[src/rtl/tmr_err_manager.sv]
// TMR error manager: leaky per-replica error counters, resync
// request handshake and sticky fatal detection for the voters.
module tmr_err_manager #(
  parameter int N_ERR        = 1,
  parameter int CNT_W        = 8,
  parameter int THRESHOLD    = 16,
  parameter int DECAY_PERIOD = 1024,
  parameter int TOTAL_W      = 32
) (
  input  logic                 clk,
  input  logic                 rst,
  input  logic [N_ERR-1:0]     err_detected_1_i,
  input  logic [N_ERR-1:0]     err_detected_2_i,
  input  logic [N_ERR-1:0]     err_detected_3_i,
  input  logic [N_ERR-1:0]     err_detected_i,
  input  logic [N_ERR-1:0]     err_corrected_i,
  input  logic                 clear_i,
  input  logic                 resync_ack_i,
  output logic                 resync_req_o,
  output logic [1:0]           resync_id_o,
  output logic [2:0]           faulty_mask_o,
  output logic                 fatal_o,
  output logic [3*CNT_W-1:0]   err_cnt_o,
  output logic [TOTAL_W-1:0]   total_err_o
);

  localparam int TW = (DECAY_PERIOD > 2) ? $clog2(DECAY_PERIOD) : 1;
  localparam logic [CNT_W-1:0] CMAX = '1;
  localparam logic [CNT_W-1:0] THR  = CNT_W'(THRESHOLD);
  localparam logic [TW-1:0]    TEND = TW'(DECAY_PERIOD - 1);

  typedef enum logic [1:0] {IDLE, REQ, FATAL} state_t;

  state_t             state_q, state_d;
  logic [1:0]         id_q, id_d;
  logic               req_q, fatal_q;
  logic [CNT_W-1:0]   cnt_q [3];
  logic [CNT_W-1:0]   cnt_d [3];
  logic [TW-1:0]      timer_q, timer_d;
  logic [TOTAL_W-1:0] total_q, total_d;

  logic [2:0] e;
  logic [2:0] sel;
  logic       unc;
  logic       any_det;
  logic       tick;
  logic       clr;
  logic       ack_take;

  assign e       = {|err_detected_3_i, |err_detected_2_i, |err_detected_1_i};
  assign unc     = |(err_detected_i & ~err_corrected_i);
  assign any_det = |err_detected_i;
  assign tick    = ~|e && (timer_q == TEND);
  assign sel     = 3'b001 << id_q;

  always_comb begin
    for (int k = 0; k < 3; k++) begin
      faulty_mask_o[k] = (cnt_q[k] >= THR);
    end
  end

  always_comb begin
    state_d  = state_q;
    id_d     = id_q;
    clr      = 1'b0;
    ack_take = 1'b0;
    unique case (state_q)
      IDLE: begin
        if (unc) begin
          state_d = FATAL;
        end else begin
          unique case (faulty_mask_o)
            3'b000: clr = clear_i;
            3'b001: begin state_d = REQ; id_d = 2'd0; end
            3'b010: begin state_d = REQ; id_d = 2'd1; end
            3'b100: begin state_d = REQ; id_d = 2'd2; end
            default: state_d = FATAL;
          endcase
        end
      end
      REQ: begin
        // a second faulty replica is beyond what TMR can mask
        if (unc || |(faulty_mask_o & ~sel)) begin
          state_d = FATAL;
        end else if (resync_ack_i) begin
          state_d  = IDLE;
          ack_take = 1'b1;
        end
      end
      FATAL:   state_d = FATAL;
      default: state_d = IDLE;
    endcase
  end

  always_comb begin
    for (int k = 0; k < 3; k++) begin
      cnt_d[k] = cnt_q[k];
      if (clr) begin
        cnt_d[k] = '0;
      end else if (ack_take && id_q == 2'(k)) begin
        cnt_d[k] = '0;
      end else if (e[k]) begin
        if (cnt_q[k] != CMAX) cnt_d[k] = cnt_q[k] + 1'b1;
      end else if (tick && cnt_q[k] != '0) begin
        cnt_d[k] = cnt_q[k] - 1'b1;
      end
    end
  end

  always_comb begin
    timer_d = timer_q + 1'b1;
    if (clr || |e || tick) timer_d = '0;
    total_d = total_q;
    if (any_det && total_q != '1) total_d = total_q + 1'b1;
  end

  always_ff @(posedge clk) begin
    if (rst) begin
      state_q <= IDLE;
      id_q    <= 2'd0;
      req_q   <= 1'b0;
      fatal_q <= 1'b0;
      timer_q <= '0;
      total_q <= '0;
      for (int k = 0; k < 3; k++) cnt_q[k] <= '0;
    end else begin
      state_q <= state_d;
      id_q    <= id_d;
      req_q   <= (state_d == REQ);
      fatal_q <= (state_d == FATAL);
      timer_q <= timer_d;
      total_q <= total_d;
      for (int k = 0; k < 3; k++) cnt_q[k] <= cnt_d[k];
    end
  end

  assign resync_req_o = req_q;
  assign resync_id_o  = id_q;
  assign fatal_o      = fatal_q;
  assign err_cnt_o    = {cnt_q[2], cnt_q[1], cnt_q[0]};
  assign total_err_o  = total_q;

endmodule

[config.mk]
export PLATFORM = asap7
export DESIGN_NAME = tmr_err_manager
export DESIGN_NICKNAME = d
export VERILOG_FILES = /design/src/rtl/tmr_err_manager.sv
export SDC_FILE = /design/constraint.sdc
export NUM_CORES = 1
export LEC_CHECK = 0
export BUFFER_PORTS_ARGS = -buffer_cell BUFx2_ASAP7_75t_R
export CAP_MARGIN = 20
export CORE_AREA = 1 1 12.4 11.5
export CORNER = BC
export CTS_BUF_LIST = BUFx8_ASAP7_75t_R
export CTS_CLUSTER_DIAMETER = 20
export CTS_CLUSTER_SIZE = 10
export DETAILED_ROUTE_END_ITERATION = 6
export DIE_AREA = 0 0 13.4 12.5
export GPL_TIMING_DRIVEN = 0
export PLACE_DENSITY = 0.79
export SLEW_MARGIN = 5
export SYNTH_ARGS = -nofsm -noshare
export SYNTH_HDL_FRONTEND = slang
export SYNTH_SLANG_ARGS = --single-unit
[constraint.sdc]
# times in ps, capacitances in fF
create_clock -name clk -period 215 [get_ports clk]
set_input_delay 43 -clock clk [delete_from_list [all_inputs] [get_ports clk]]
set_output_delay 43 -clock clk [all_outputs]
set_load 0.5 [all_outputs]
## Word level (Yosys, flattened, before mapping)

Memory sizes are Yosys's and may differ from the RTL's.
Index checks and enable logic that the tools add are counted.

- Bits in registers: 48
- Memory bits (writable): 24
- Bits of input ports: 9
- Output and inout port bits: 63
- Word-level logic and storage cells: 98
- Memories kept: 1

Memories:

| memory | words | bits a word | read ports | clocked after Yosys merged registers in | write ports | RTL line | text |
|---|---|---|---|---|---|---|---|
| cnt_q | 3 | 8 | 3 | 0 | 3 | 37 | `logic [CNT_W-1:0] cnt_q [3];` |

- Add/subtract/negate cells: 8
- $lt $le $gt $ge: 3
- Equality and inequality tests: 14
- Shifts and indexed selects: 1
- Multiplexer cells: 33
- Bitwise logic cells: 8
- Reductions and logical operators: 24

Operator list:

| kind | count |
|---|---|
| 8-bit 2-to-1 mux | 18 |
| 32-bit by 1-bit adder with 32-bit output (second input constant) | 1 |
| 32-bit inequality test (second input constant) | 1 |
| 8-bit by 1-bit adder with 8-bit output (second input constant) | 3 |
| 8-bit by 5-bit >= comparator with 1-bit output (second input constant) | 3 |
| 8-bit inequality test (second input constant) | 3 |
| 8-bit nonzero test | 3 |
| 8-bit by 1-bit subtractor with 8-bit output (second input constant) | 3 |
| 2-bit one-hot mux with 3 select lines | 2 |
| 10-bit by 1-bit adder with 10-bit output (second input constant) | 1 |
| 10-bit equality test (second input constant) | 1 |
| 1-bit 2-to-1 mux | 9 |
| 3-bit OR reduction | 3 |
| 1-bit logical AND | 8 |
| 2-bit by 1-bit equality test with 1-bit output (second input constant) | 3 |
| 2-bit equality test (second input constant) | 3 |
| 2-bit 2-to-1 mux | 3 |
| 2-bit zero test | 2 |
| 2-bit one-hot mux with 2 select lines | 1 |
| 3-bit AND | 1 |
| 3-bit by 1-bit equality test with 1-bit output (second input constant) | 1 |
| 3-bit by 2-bit equality test with 1-bit output (second input constant) | 1 |
| 3-bit equality test (second input constant) | 1 |
| 3-bit zero test | 1 |
| 10 further kinds | 15 |

## Logic depth before layout (Yosys ltp)

Gate-level depths: netlist of the first run.

- Word-level depth: 11
- Gate-level depth with buffers: 8
- Mapped depth without buffers: 6

## Worst setup path before layout of the first run

Ideal clock, no wire load.

- Path kind: register -> register
- Start point: memory cnt_q[2][0] (netlist: cnt_q[0][16])
- End point: memory cnt_q[2][5] (netlist: cnt_q[0][21])
- Data arrival time: 211.5 ps
- Required time: 199.7 ps
- Setup slack: -11.8 ps
- Cell stages (with the launch flop): 9
- Buffers on the path: 3
- Cells stage by stage: DFFHQNx1 > BUFx3 > OR5x1 > OR4x1 > AO32x1 > BUFx3 > BUFx3 > NAND3x1 > AND3x1

RTL lines:

| item | RTL line |
|---|---|
| start, declared | 37 |

## Final worst setup path of the first run

- Start point: register total_q[13] (netlist: total_err_o[13])
- End point: register total_q[21] (netlist: total_err_o[21])

- Word-level cells in the longest chain between the ends: 2
- Elaborated cells between the ends (all ways): 3
- Classes of those cells: add/sub: 1; eq/ne: 1; reduce/logical: 1

Ends and longest elaborated chain:

| item | RTL line | text |
|---|---|---|
| start, declared | 40 | `logic [TOTAL_W-1:0] total_q, total_d;` |
| start signal, assigned | 132 | `total_q <= total_d;` |
| parallel branches: the longest is 2 deep, another holds 32-bit by 1-bit adder with 32-bit output | -- |  |

Several ways; the timed one is not identified.
A chain may end at the register's enable or synchronous reset.

==> reports/results.tsv, run 1 <==
metric	value	unit
largest family of logic cells by synthesized area	simple AND/OR/NAND/NOR gates	
largest net degree at the start of global routing	16	
Total Power	1.61	mW
Clk Latency, worst-skew pair	41	ps
Adder-Cell Fraction of Synth Area	0.0101	
multi-input logic area	35.4	um2
DR WL M3	603	um
DRT antenna net count	0	
Simple-Gate Fraction of Synth Area	0.334	
GRT Total Usage	0.0897	
Crit. End Element	flip-flop	
Crit path required time	244	ps
IO Pins	72	
Worst VDD drop	6.04	mV
Lkg Pwr	48.6	nW
Layout area overhead	21.1	%
Critical Path Start Type	flip-flop	
average wire per standard cell	1.77	um
clk slew on worst S/H paths	12	ps
initial core utilization	0.520	
top post-synthesis cells by area	DFFHQNx1 (34%), AND3x1 (6.6%), OAI21x1 (5.2%)	
DR WL M4	130	um
pin slew with the least headroom to its limit	55.6	ps
clock root cell	BUFx8	
Pre-antenna DRT Iters	4	
Routed WL	1.23	mm
Hold WC Path Type	primary input to flip-flop	
Max Clk Rate	4.63	GHz
setup ws final	-1.09	ps
share of layout cells above drive strength 1	0.369	
Hold EP	total_err_o[5]$_SDFFE_PP0P_	
setup_tns	-1.70	ps
Pwr Density	22000	mW/mm2
clock sinks	70	
CTS tree	done	
Die Span X	13.4	um
Syn Std Cell Area	60.5	um2
R2R depth	7	
Seq. cell area	20.5	um2
Worst EP arrival	245	ps
maximum root-to-sink buffer count	2	
FF-to-FF End	total_err_o[21]$_SDFFE_PP0P_	
HP Start	rst	
complex-gate fraction of the synthesized area	0.207	
Synth warnings	2	
CTS Hold Bufs	0	
RR Startpoint	total_err_o[13]$_SDFFE_PP0P_	
Setup CP Type	flip-flop to flip-flop	
Yosys reg bits	70	
Row Count	38	
placer congestion estimate	0.535	
Die Span Y	12.5	um
status	complete, but fails checks	
die area	168	um2
minimum period implied by the final worst setup slack	216	ps
unrepaired setup endpoints after global routing	true	
synth unique cells	30	
Finished Core Util	0.630	
CTS buffer count	9	
syn nets	510	
Yosys top cell area share	0.337	
Max-slew headroom	0.826	
M2 wire length	451	um
final hold vios	0	
hold depth	3	
Mapped Cells	498	
vias per inst	7.19	
largest area contributor in the netlist	DFFHQNx1	
average size of a mapped cell	0.122	um2
failing checks	setup timing	
Filler cells	584	
Final Slew Violations	0	
Fin Clk Skew	2.68	ps
post-synthesis xor/xnor area fraction	0.0238	
core area	116	um2
DP HPWL	907	um
# port buffers	71	
Reg2Reg Setup Slack	-1	ps
number of global-route vias before repair	4515	
GRT overflow	0	
global-route wire length before repair	1.95	mm
vias	4967	
Layout Nets	623	
DRC	0	
period utilization	1.01	
Max Cap Viol	0	
H-tree lvl count	3	
ANT cells	0	
Crit Path Max Fanout	10	
sequential share of the synthesized area	0.337	
final setup violating endpoints	2	
Initial DRC Count	77	
## per-layer routing
layer / vias to the layer above / share of wire / GRT usage
M1: 1969 / - / -
M2: 2656 / 0.37 / 0.188
M3: 291 / 0.49 / 0.180
M4: 51 / 0.11 / 0.0435
M5: 0 / 0.033 / 0.0256
M6: 0 / 0 / 0
M7: - / 0 / 0
## power breakdown
| group | total [mW] | internal, mW | switching (mW) |
|---|---|---|---|
| registers | 0.624 | 0.571 | 0.0533 |
| clock network | 0.386 | 0.199 | 0.188 |
| logic | 0.601 | 0.307 | 0.293 |
| total | 1.61 | 1.08 | 0.534 |
## area by class of cell
type,count,share of cell area
timing repair buffer,104,0.110
buffer,24,0.0285
multi-input combinational,331,0.483
sequential,70,0.279
tap,76,0.0302
clock buffer,9,0.0215
clock inverter,6,0.00497
inverter,71,0.0424
## critical path, stage by stage, from the launching register on
cell	delay (ps)
DFFHQNx1	47
OR5x1	37
OR3x1	23
BUFx6f	16
OR4x1	28
BUFx6f	19
OR3x1	22
AOI21x1	9
## kinds of logic (layout without fill, tap and decap cells)
| kind of cell | count (synthesis) | in the layout |
|---|---|---|
| fa+ha+maj | 3 | 3 |
| xor+xnor | 9 | 9 |
| simple gates | 210 | 210 |
| buf+inv | 98 | 214 |
| compound gates | 108 | 109 |
| flops | 70 | 70 |
## synth_stat cells (all sizes together)
cell type / instances
AND2: 15
AND3: 46
AND4: 19
AND5: 10
AO21: 23
AO31: 2
AO32: 1
AOI21: 17
AOI211: 5
BUF: 27
DFFHQN: 70
FA: 3
INV: 71
NAND2: 16
NAND3: 5
NOR2: 26
NOR3: 5
OA21: 14
OA211: 16
OA31: 3
OAI21: 27
OR2: 13
OR3: 29
OR4: 17
OR5: 9
XNOR2: 7
XOR2: 2
## stage by stage
step / setup slack [ps] / instance area [um2] / std cells / hold slack, ps
floorplan: -9.38 / 60.8 / 498 / 37.0
global placement: -23.1 / 68.2 / 645 / 38.6
detailed placement: -24.4 / 68.2 / 645 / 39.0
CTS: -2.37 / 70.7 / 665 / 23.1
global route: -6.79 / 73.3 / 691 / 22.2
finish: -1.09 / 73.3 / 691 / 23.2
## how the worst max path moves through the flow
stage / startpoint / end / slack [ps]
6_report: total_err_o[13]$_SDFFE_PP0P_ / total_err_o[21]$_SDFFE_PP0P_ / -1
5_1_grt: total_err_o[13]$_SDFFE_PP0P_ / total_err_o[21]$_SDFFE_PP0P_ / -7
4_1_cts: total_err_o[2]$_SDFFE_PP0P_ / total_err_o[21]$_SDFFE_PP0P_ / -2
3_5_place_dp: err_detected_2_i / cnt_q[0][0]$_SDFFE_PP0P_ / -24
3_3_place_gp: err_detected_2_i / cnt_q[0][0]$_SDFFE_PP0P_ / -23
2_1_floorplan: total_err_o[15]$_SDFFE_PP0P_ / total_err_o[21]$_SDFFE_PP0P_ / -9
## cell usage in the layout (no fill, tap or decap), drive strengths merged, types with 2 or more instances in the layout
master	n
OR2	13
OA31	4
DFFHQN	70
OA211	16
OR4	17
AND2	15
AND4	19
AO21	23
BUF	137
AOI21	17
AND3	46
INV	77
OA21	14
AOI211	5
OR3	29
OR5	9
FA	3
NOR3	5
AO31	2
NAND3	5
NAND2	16
AND5	10
OAI21	27
XNOR2	7
XOR2	2
NOR2	26
## timing repair
| item | CTS | global route |
|---|---|---|
| cloned | 0 | 1 |
| gates resized for setup | 6 | 7 |
| setup endpoints to repair | 29 | 31 |
| setup buffers | 6 | 27 |
| pin swaps | 4 | 13 |
## registers in the layout, summed over array words and instances (netlist names)
name and cells:
timer_q 10, cnt_q 24, resync_req_o 1, state_q 1
total_err_o 32, resync_id_o 2
(Power assumes the default switching activity.)
==> run 2: changes to the inputs <==
==> constraint.sdc (replaced) <==
# times in ps, capacitances in fF
create_clock -name clk -period 180 [get_ports clk]
set_input_delay 36 -clock clk [delete_from_list [all_inputs] [get_ports clk]]
set_output_delay 36 -clock clk [all_outputs]
set_load 0.5 [all_outputs]
==> run 2 against run 1 <==
The flow still finishes with violations (setup timing). Combinational power rose by 41%. Global-route usage rose by 1.3 points. Cell count rose by 8.7%. Sequential share of layout area down 2.4 points. Routed wire length increased by 17%. Largest power group is now combinational logic. Via count is 8.4% higher. Register-to-register slack got worse by 31 ps. Clock power grew 37%. Sequential power rose by 19%.
==> reports/results.tsv, run 2 (same netlist as run 1, synthesis figures left out) <==
metric	value	unit
global-route wire length before repair	2.26	mm
Critical Path Start Type	flip-flop	
DP HPWL	923	um
setup ws final	-31.7	ps
Total Power	2.12	mW
Worst VDD drop	7.64	mV
die area	168	um2
Routed WL	1.43	mm
# port buffers	71	
core area	116	um2
H-tree lvl count	3	
share of layout cells above drive strength 1	0.455	
failing checks	setup timing	
tightest hold margin	17.8	ps
Fin Clk Skew	2.60	ps
initial core utilization	0.520	
Setup CP Type	flip-flop to flip-flop	
GRT overflow	0	
ANT cells	0	
Hold WC Path Type	primary input to flip-flop	
most common cell after layout, fill and taps aside	BUFx3	
Crit. End Element	flip-flop	
DRT antenna net count	0	
Row Count	38	
Final Slew Violations	0	
GRT Total Usage	0.103	
DR WL M4	141	um
Crit path required time	218	ps
commonest non-fill, non-tap cells in the layout	BUFx3 (90), BUFx2 (80), INVx1 (65), DFFHQNx1 (61), AND3x1 (46)	
Max Clk Rate	4.72	GHz
Layout Nets	682	
clk slew on worst S/H paths	12	ps
Pre-antenna DRT Iters	4	
Initial DRC Count	67	
unrepaired setup endpoints after global routing	true	
CTS buffer count	9	
IO Pins	72	
number of global-route vias before repair	5056	
Lkg Pwr	58.3	nW
average wire per standard cell	1.91	um
vias	5385	
CTS tree	done	
Layout area overhead	32.9	%
DR WL M3	740	um
Max-slew headroom	0.808	
Max Cap Viol	0	
final hold vios	0	
M2 wire length	496	um
minimum period implied by the final worst setup slack	212	ps
DRC	0	
vias per inst	7.17	
Worst EP arrival	250	ps
max reg flops	32	
clock root cell	BUFx8	
Crit Path Max Fanout	5	
Clk Latency, worst-skew pair	41	ps
Pwr Density	26300	mW/mm2
clock sinks	70	
Die Span Y	12.5	um
Die Span X	13.4	um
status	complete, but fails checks	
period utilization	1.18	
pin slew with the least headroom to its limit	61.4	ps
CTS Hold Bufs	0	
final setup violating endpoints	67	
maximum root-to-sink buffer count	2	
placer congestion estimate	0.535	
largest net degree at the start of global routing	13	
[run 2: what timing repair did]
action                                  4_1_cts  5_1_grt
endpoints found under the setup margin       68       72
gates cloned                                  5        1
gates resized for setup                      30       15
pin swaps                                    48       34
setup buffers                                63       25
[run 2: critical path, stage by stage, from the launching register on]
cell	delay [ps]
DFFHQNx1	38
OR5x1	39
OR4x2	35
BUFx6f	16
OA31x2	22
BUFx6f	18
AO21x1	15
OA211x2	25
[run 2: path summary, 6_finish.rpt]
kind / startpoint / to / slack, ps / depth (start not counted)
worst max register to register: total_err_o[7]$_SDFFE_PP0P_ / total_err_o[10]$_SDFFE_PP0P_ / -32 / 7
worst min-delay path: rst / total_err_o[5]$_SDFFE_PP0P_ / 18 / 3
worst min register to register: total_err_o[27]$_SDFFE_PP0P_ / total_err_o[27]$_SDFFE_PP0P_ / 44 / 1
worst max-delay path: total_err_o[7]$_SDFFE_PP0P_ / total_err_o[10]$_SDFFE_PP0P_ / -32 / 7
[run 2: layout make-up]
class	instances	area, um2
fill	557	35.9
multi-input combinational	330	35.9
sequential	70	20.5
timing repair buffer	164	13.9
inverter	71	3.19
buffer	24	2.36
tap	76	2.22
clock buffer	11	1.92
clock inverter	5	0.394
[run 2: stage by stage]
step | cells | worst slack, ps | TNS [ps] | util | area [um2]
6_report | 751 | -31.7 | -1221 | 0.691 | 80.4
3_5_place_dp | 645 | -54.8 | -2445 | 0.590 | 68.7
2_1_floorplan | 498 | -44.1 | -1509 | - | 61.3
5_1_grt | 751 | -33.9 | -1471 | 0.691 | 80.4
4_1_cts | 729 | -27.6 | -1061 | 0.668 | 77.8
3_3_place_gp | 645 | -52.3 | -2343 | 0.590 | 68.7
[run 2: layer usage]
metal  track usage  part of all wire  vias up
M7               0                 0        -
M3           0.218              0.52      394
M5          0.0364             0.036        0
M2           0.214              0.35     2840
M4          0.0330             0.099       66
M1               -                 -     2085
M6               0                 0        0
[run 2: report_power, final]
group	leakage [nW]	internal, mW	switching [mW]
clock network	1.95	0.290	0.238
registers	11.8	0.685	0.0549
logic	44.5	0.449	0.400
total	58.3	1.42	0.693
==> run 3: changes to the inputs <==
--- a/config.mk
+++ b/config.mk
@@ -16,7 +16,9 @@
 export DIE_AREA = 0 0 13.4 12.5
 export GPL_TIMING_DRIVEN = 0
 export PLACE_DENSITY = 0.79
+export SETUP_SLACK_MARGIN = 10.0
 export SLEW_MARGIN = 5
 export SYNTH_ARGS = -nofsm -noshare
 export SYNTH_HDL_FRONTEND = slang
 export SYNTH_SLANG_ARGS = --single-unit
+export TNS_END_PERCENT = 20
==> constraint.sdc (replaced) <==
# times in ps, capacitances in fF
create_clock -name clk -period 180 [get_ports clk]
set_input_delay 18 -clock clk [delete_from_list [all_inputs] [get_ports clk]]
set_output_delay 18 -clock clk [all_outputs]
set_load 0.5 [all_outputs]
==> run 3 against run 2 <==
The run still ends with setup timing unresolved. Critical path depth stayed put. Design area fell by 7.7%. Non-clock buffer count shrank 58. Global-route usage down 1.2 points. Via count decreased by 8.3%. Critical endpoint is now total_err_o[21]$_SDFFE_PP0P_. Largest cell class unchanged. Highest routed layer unchanged.
==> reports/results.tsv, run 3 (same netlist as run 1, synthesis figures left out) <==
metric	value	unit
status	complete, but fails checks	
failing checks	setup timing	
max incr delay on CP	44	ps
average wire per standard cell	1.79	um
final hold vios	0	
Cells after DPL	645	
Final Slew Violations	0	
unrepaired setup endpoints after global routing	true	
DR WL M4	130	um
final setup violating endpoints	67	
crit-path cells	OR5x1 -> OR3x1 -> BUFx6f -> OR4x1 -> BUFx6f -> OR3x1 -> AOI21x1	
Routed WL	1.24	mm
M2 wire length	461	um
vias per inst	7.13	
Worst Setup SP	total_err_o[13]$_SDFFE_PP0P_	
Filler cells	600	
RR Startpoint	total_err_o[13]$_SDFFE_PP0P_	
final non-filler cell area	74.2	um2
Worst EP arrival	245	ps
DR WL M3	605	um
# port buffers	71	
DP HPWL	888	um
CTS buffer count	9	
DRC	0	
Max Cap Viol	0	
period utilization	1.20	
maximum root-to-sink buffer count	2	
Final Non-Filler Cells	692	
Layout area overhead	22.7	%
vias	4937	
DRT antenna net count	0	
Worst setup endpoint	total_err_o[21]$_SDFFE_PP0P_	
ANT cells	0	
Crit Path Max Fanout	6	
Lkg Pwr	49.6	nW
Clk Latency, worst-skew pair	41	ps
share of layout cells above drive strength 1	0.381	
Max Clk Rate	4.62	GHz
number of global-route vias before repair	4537	
Pwr Density	26600	mW/mm2
GRT Total Usage	0.0916	
placer congestion estimate	0.559	
commonest non-fill, non-tap cells in the layout	BUFx2 (83), INVx1 (71), DFFHQNx1 (64), AND3x1 (46), BUFx3 (36)	
Die Span Y	12.5	um
Worst VDD drop	7.74	mV
placed inst area	68.2	um2
max reg flops	32	
Fin Clk Skew	2.78	ps
R2R depth	7	
clock root cell	BUFx8	
Critical Path Start Type	flip-flop	
Layout Nets	624	
clock sinks	70	
Initial DRC Count	103	
IO Pins	72	
minimum period implied by the final worst setup slack	216	ps
die area	168	um2
FF-to-FF End	total_err_o[21]$_SDFFE_PP0P_	
global-route wire length before repair	2.00	mm
Hold WC Path Type	primary input to flip-flop	
Row Count	38	
slowest CP cell	DFFHQNx1	
setup ws final	-36.3	ps
Die Span X	13.4	um
Crit. End Element	flip-flop	
H-tree lvl count	3	
clk slew on worst S/H paths	12	ps
Crit path required time	209	ps
initial core utilization	0.520	
GRT overflow	0	
pin slew with the least headroom to its limit	61.0	ps
Max-slew headroom	0.810	
Reg2Reg Setup Slack	-36	ps
core area	116	um2
CTS tree	done	
most common cell after layout, fill and taps aside	BUFx2	
largest net degree at the start of global routing	12	
Setup CP Type	flip-flop to flip-flop	
Pre-antenna DRT Iters	4	
[run 3: cell types whose count changed in the layout (fill, tap and decap cells not counted), moves of 2 or more]
| cell | previous run | this run |
|---|---|---|
| BUFx3 | 90 | 36 |
| BUFx6f | 17 | 11 |
| INVx1 | 65 | 71 |
| INVx2 | 8 | 2 |
| BUFx2 | 80 | 83 |
| DFFHQNx1 | 61 | 64 |
| DFFHQNx2 | 9 | 6 |
| NOR2x1 | 23 | 25 |
| NOR2x2 | 3 | 1 |
[run 3: power breakdown]
group	total, mW	internal (mW)	leakage (nW)	switching (mW)
registers	0.744	0.683	11.7	0.0606
logic	0.722	0.366	36.0	0.356
clock network	0.508	0.285	1.85	0.223
total	1.97	1.33	49.6	0.640
[run 3: worst max-delay path, delay by kind of cell (launching register included)]
| family | cells | cell delay [ps] |
|---|---|---|
| flops | 1 | 44 |
| buf+inv | 2 | 35 |
| simple gates | 4 | 116 |
| compound gates | 1 | 8 |
[run 3: timing repair]
action,4_1_cts,5_1_grt
endpoints found under the hold margin,1,0
resized for setup,27,4
endpoints found under the setup margin,71,71
pin swaps,36,20
hold buffers,1,0
gates cloned,3,0
setup buffers,20,8
[run 3: cell type report]
class / instances / area, um2 / area share
clock inverter: 4 / 0.277 / 0.00373
clock buffer: 11 / 1.92 / 0.0259
timing repair buffer: 103 / 8.15 / 0.110
multi-input combinational: 330 / 35.4 / 0.477
buffer: 27 / 2.65 / 0.0357
tap: 76 / 2.22 / 0.0299
sequential: 70 / 20.5 / 0.276
inverter: 71 / 3.12 / 0.0420
[run 3: worst min path at each step]
| stage | end | from | slack, ps | cells after the start |
|---|---|---|---|---|
| after floorplan | total_err_o[5]$_SDFFE_PP0P_ | rst | 23 | 2 |
| after global placement | total_err_o[2]$_SDFFE_PP0P_ | total_err_o[2]$_SDFFE_PP0P_ | 39 | 1 |
| after detailed placement | total_err_o[7]$_SDFFE_PP0P_ | total_err_o[7]$_SDFFE_PP0P_ | 39 | 1 |
| after CTS | total_err_o[0]$_SDFFE_PP0P_ | err_detected_i | 5 | 3 |
| after global routing | total_err_o[0]$_SDFFE_PP0P_ | err_detected_i | 6 | 3 |
| final | total_err_o[0]$_SDFFE_PP0P_ | err_detected_i | 7 | 3 |
[run 3: stage by stage]
| step | hold WS, ps | TNS (ps) | total power, mW | worst slack, ps | util |
|---|---|---|---|---|---|
| detailed placement | 38.9 | -2480 | 1.44 | -53.3 | 0.587 |
| global placement | 38.7 | -2396 | 1.43 | -52.0 | 0.587 |
| floorplan | 22.8 | -1725 | 1.31 | -44.4 | - |
| CTS | 5.48 | -1349 | 1.97 | -37.1 | 0.631 |
| finish | 6.50 | -1411 | 1.97 | -36.3 | 0.638 |
| global route | 5.50 | -1672 | 2.03 | -40.9 | 0.638 |
[run 3: per-layer routing]
metal	part of all wire	vias up	track usage
M6	0	0	0
M1	-	1968	-
M5	0.033	0	0.0277
M3	0.49	294	0.184
M4	0.10	49	0.0413
M2	0.37	2626	0.194
M7	0	-	0
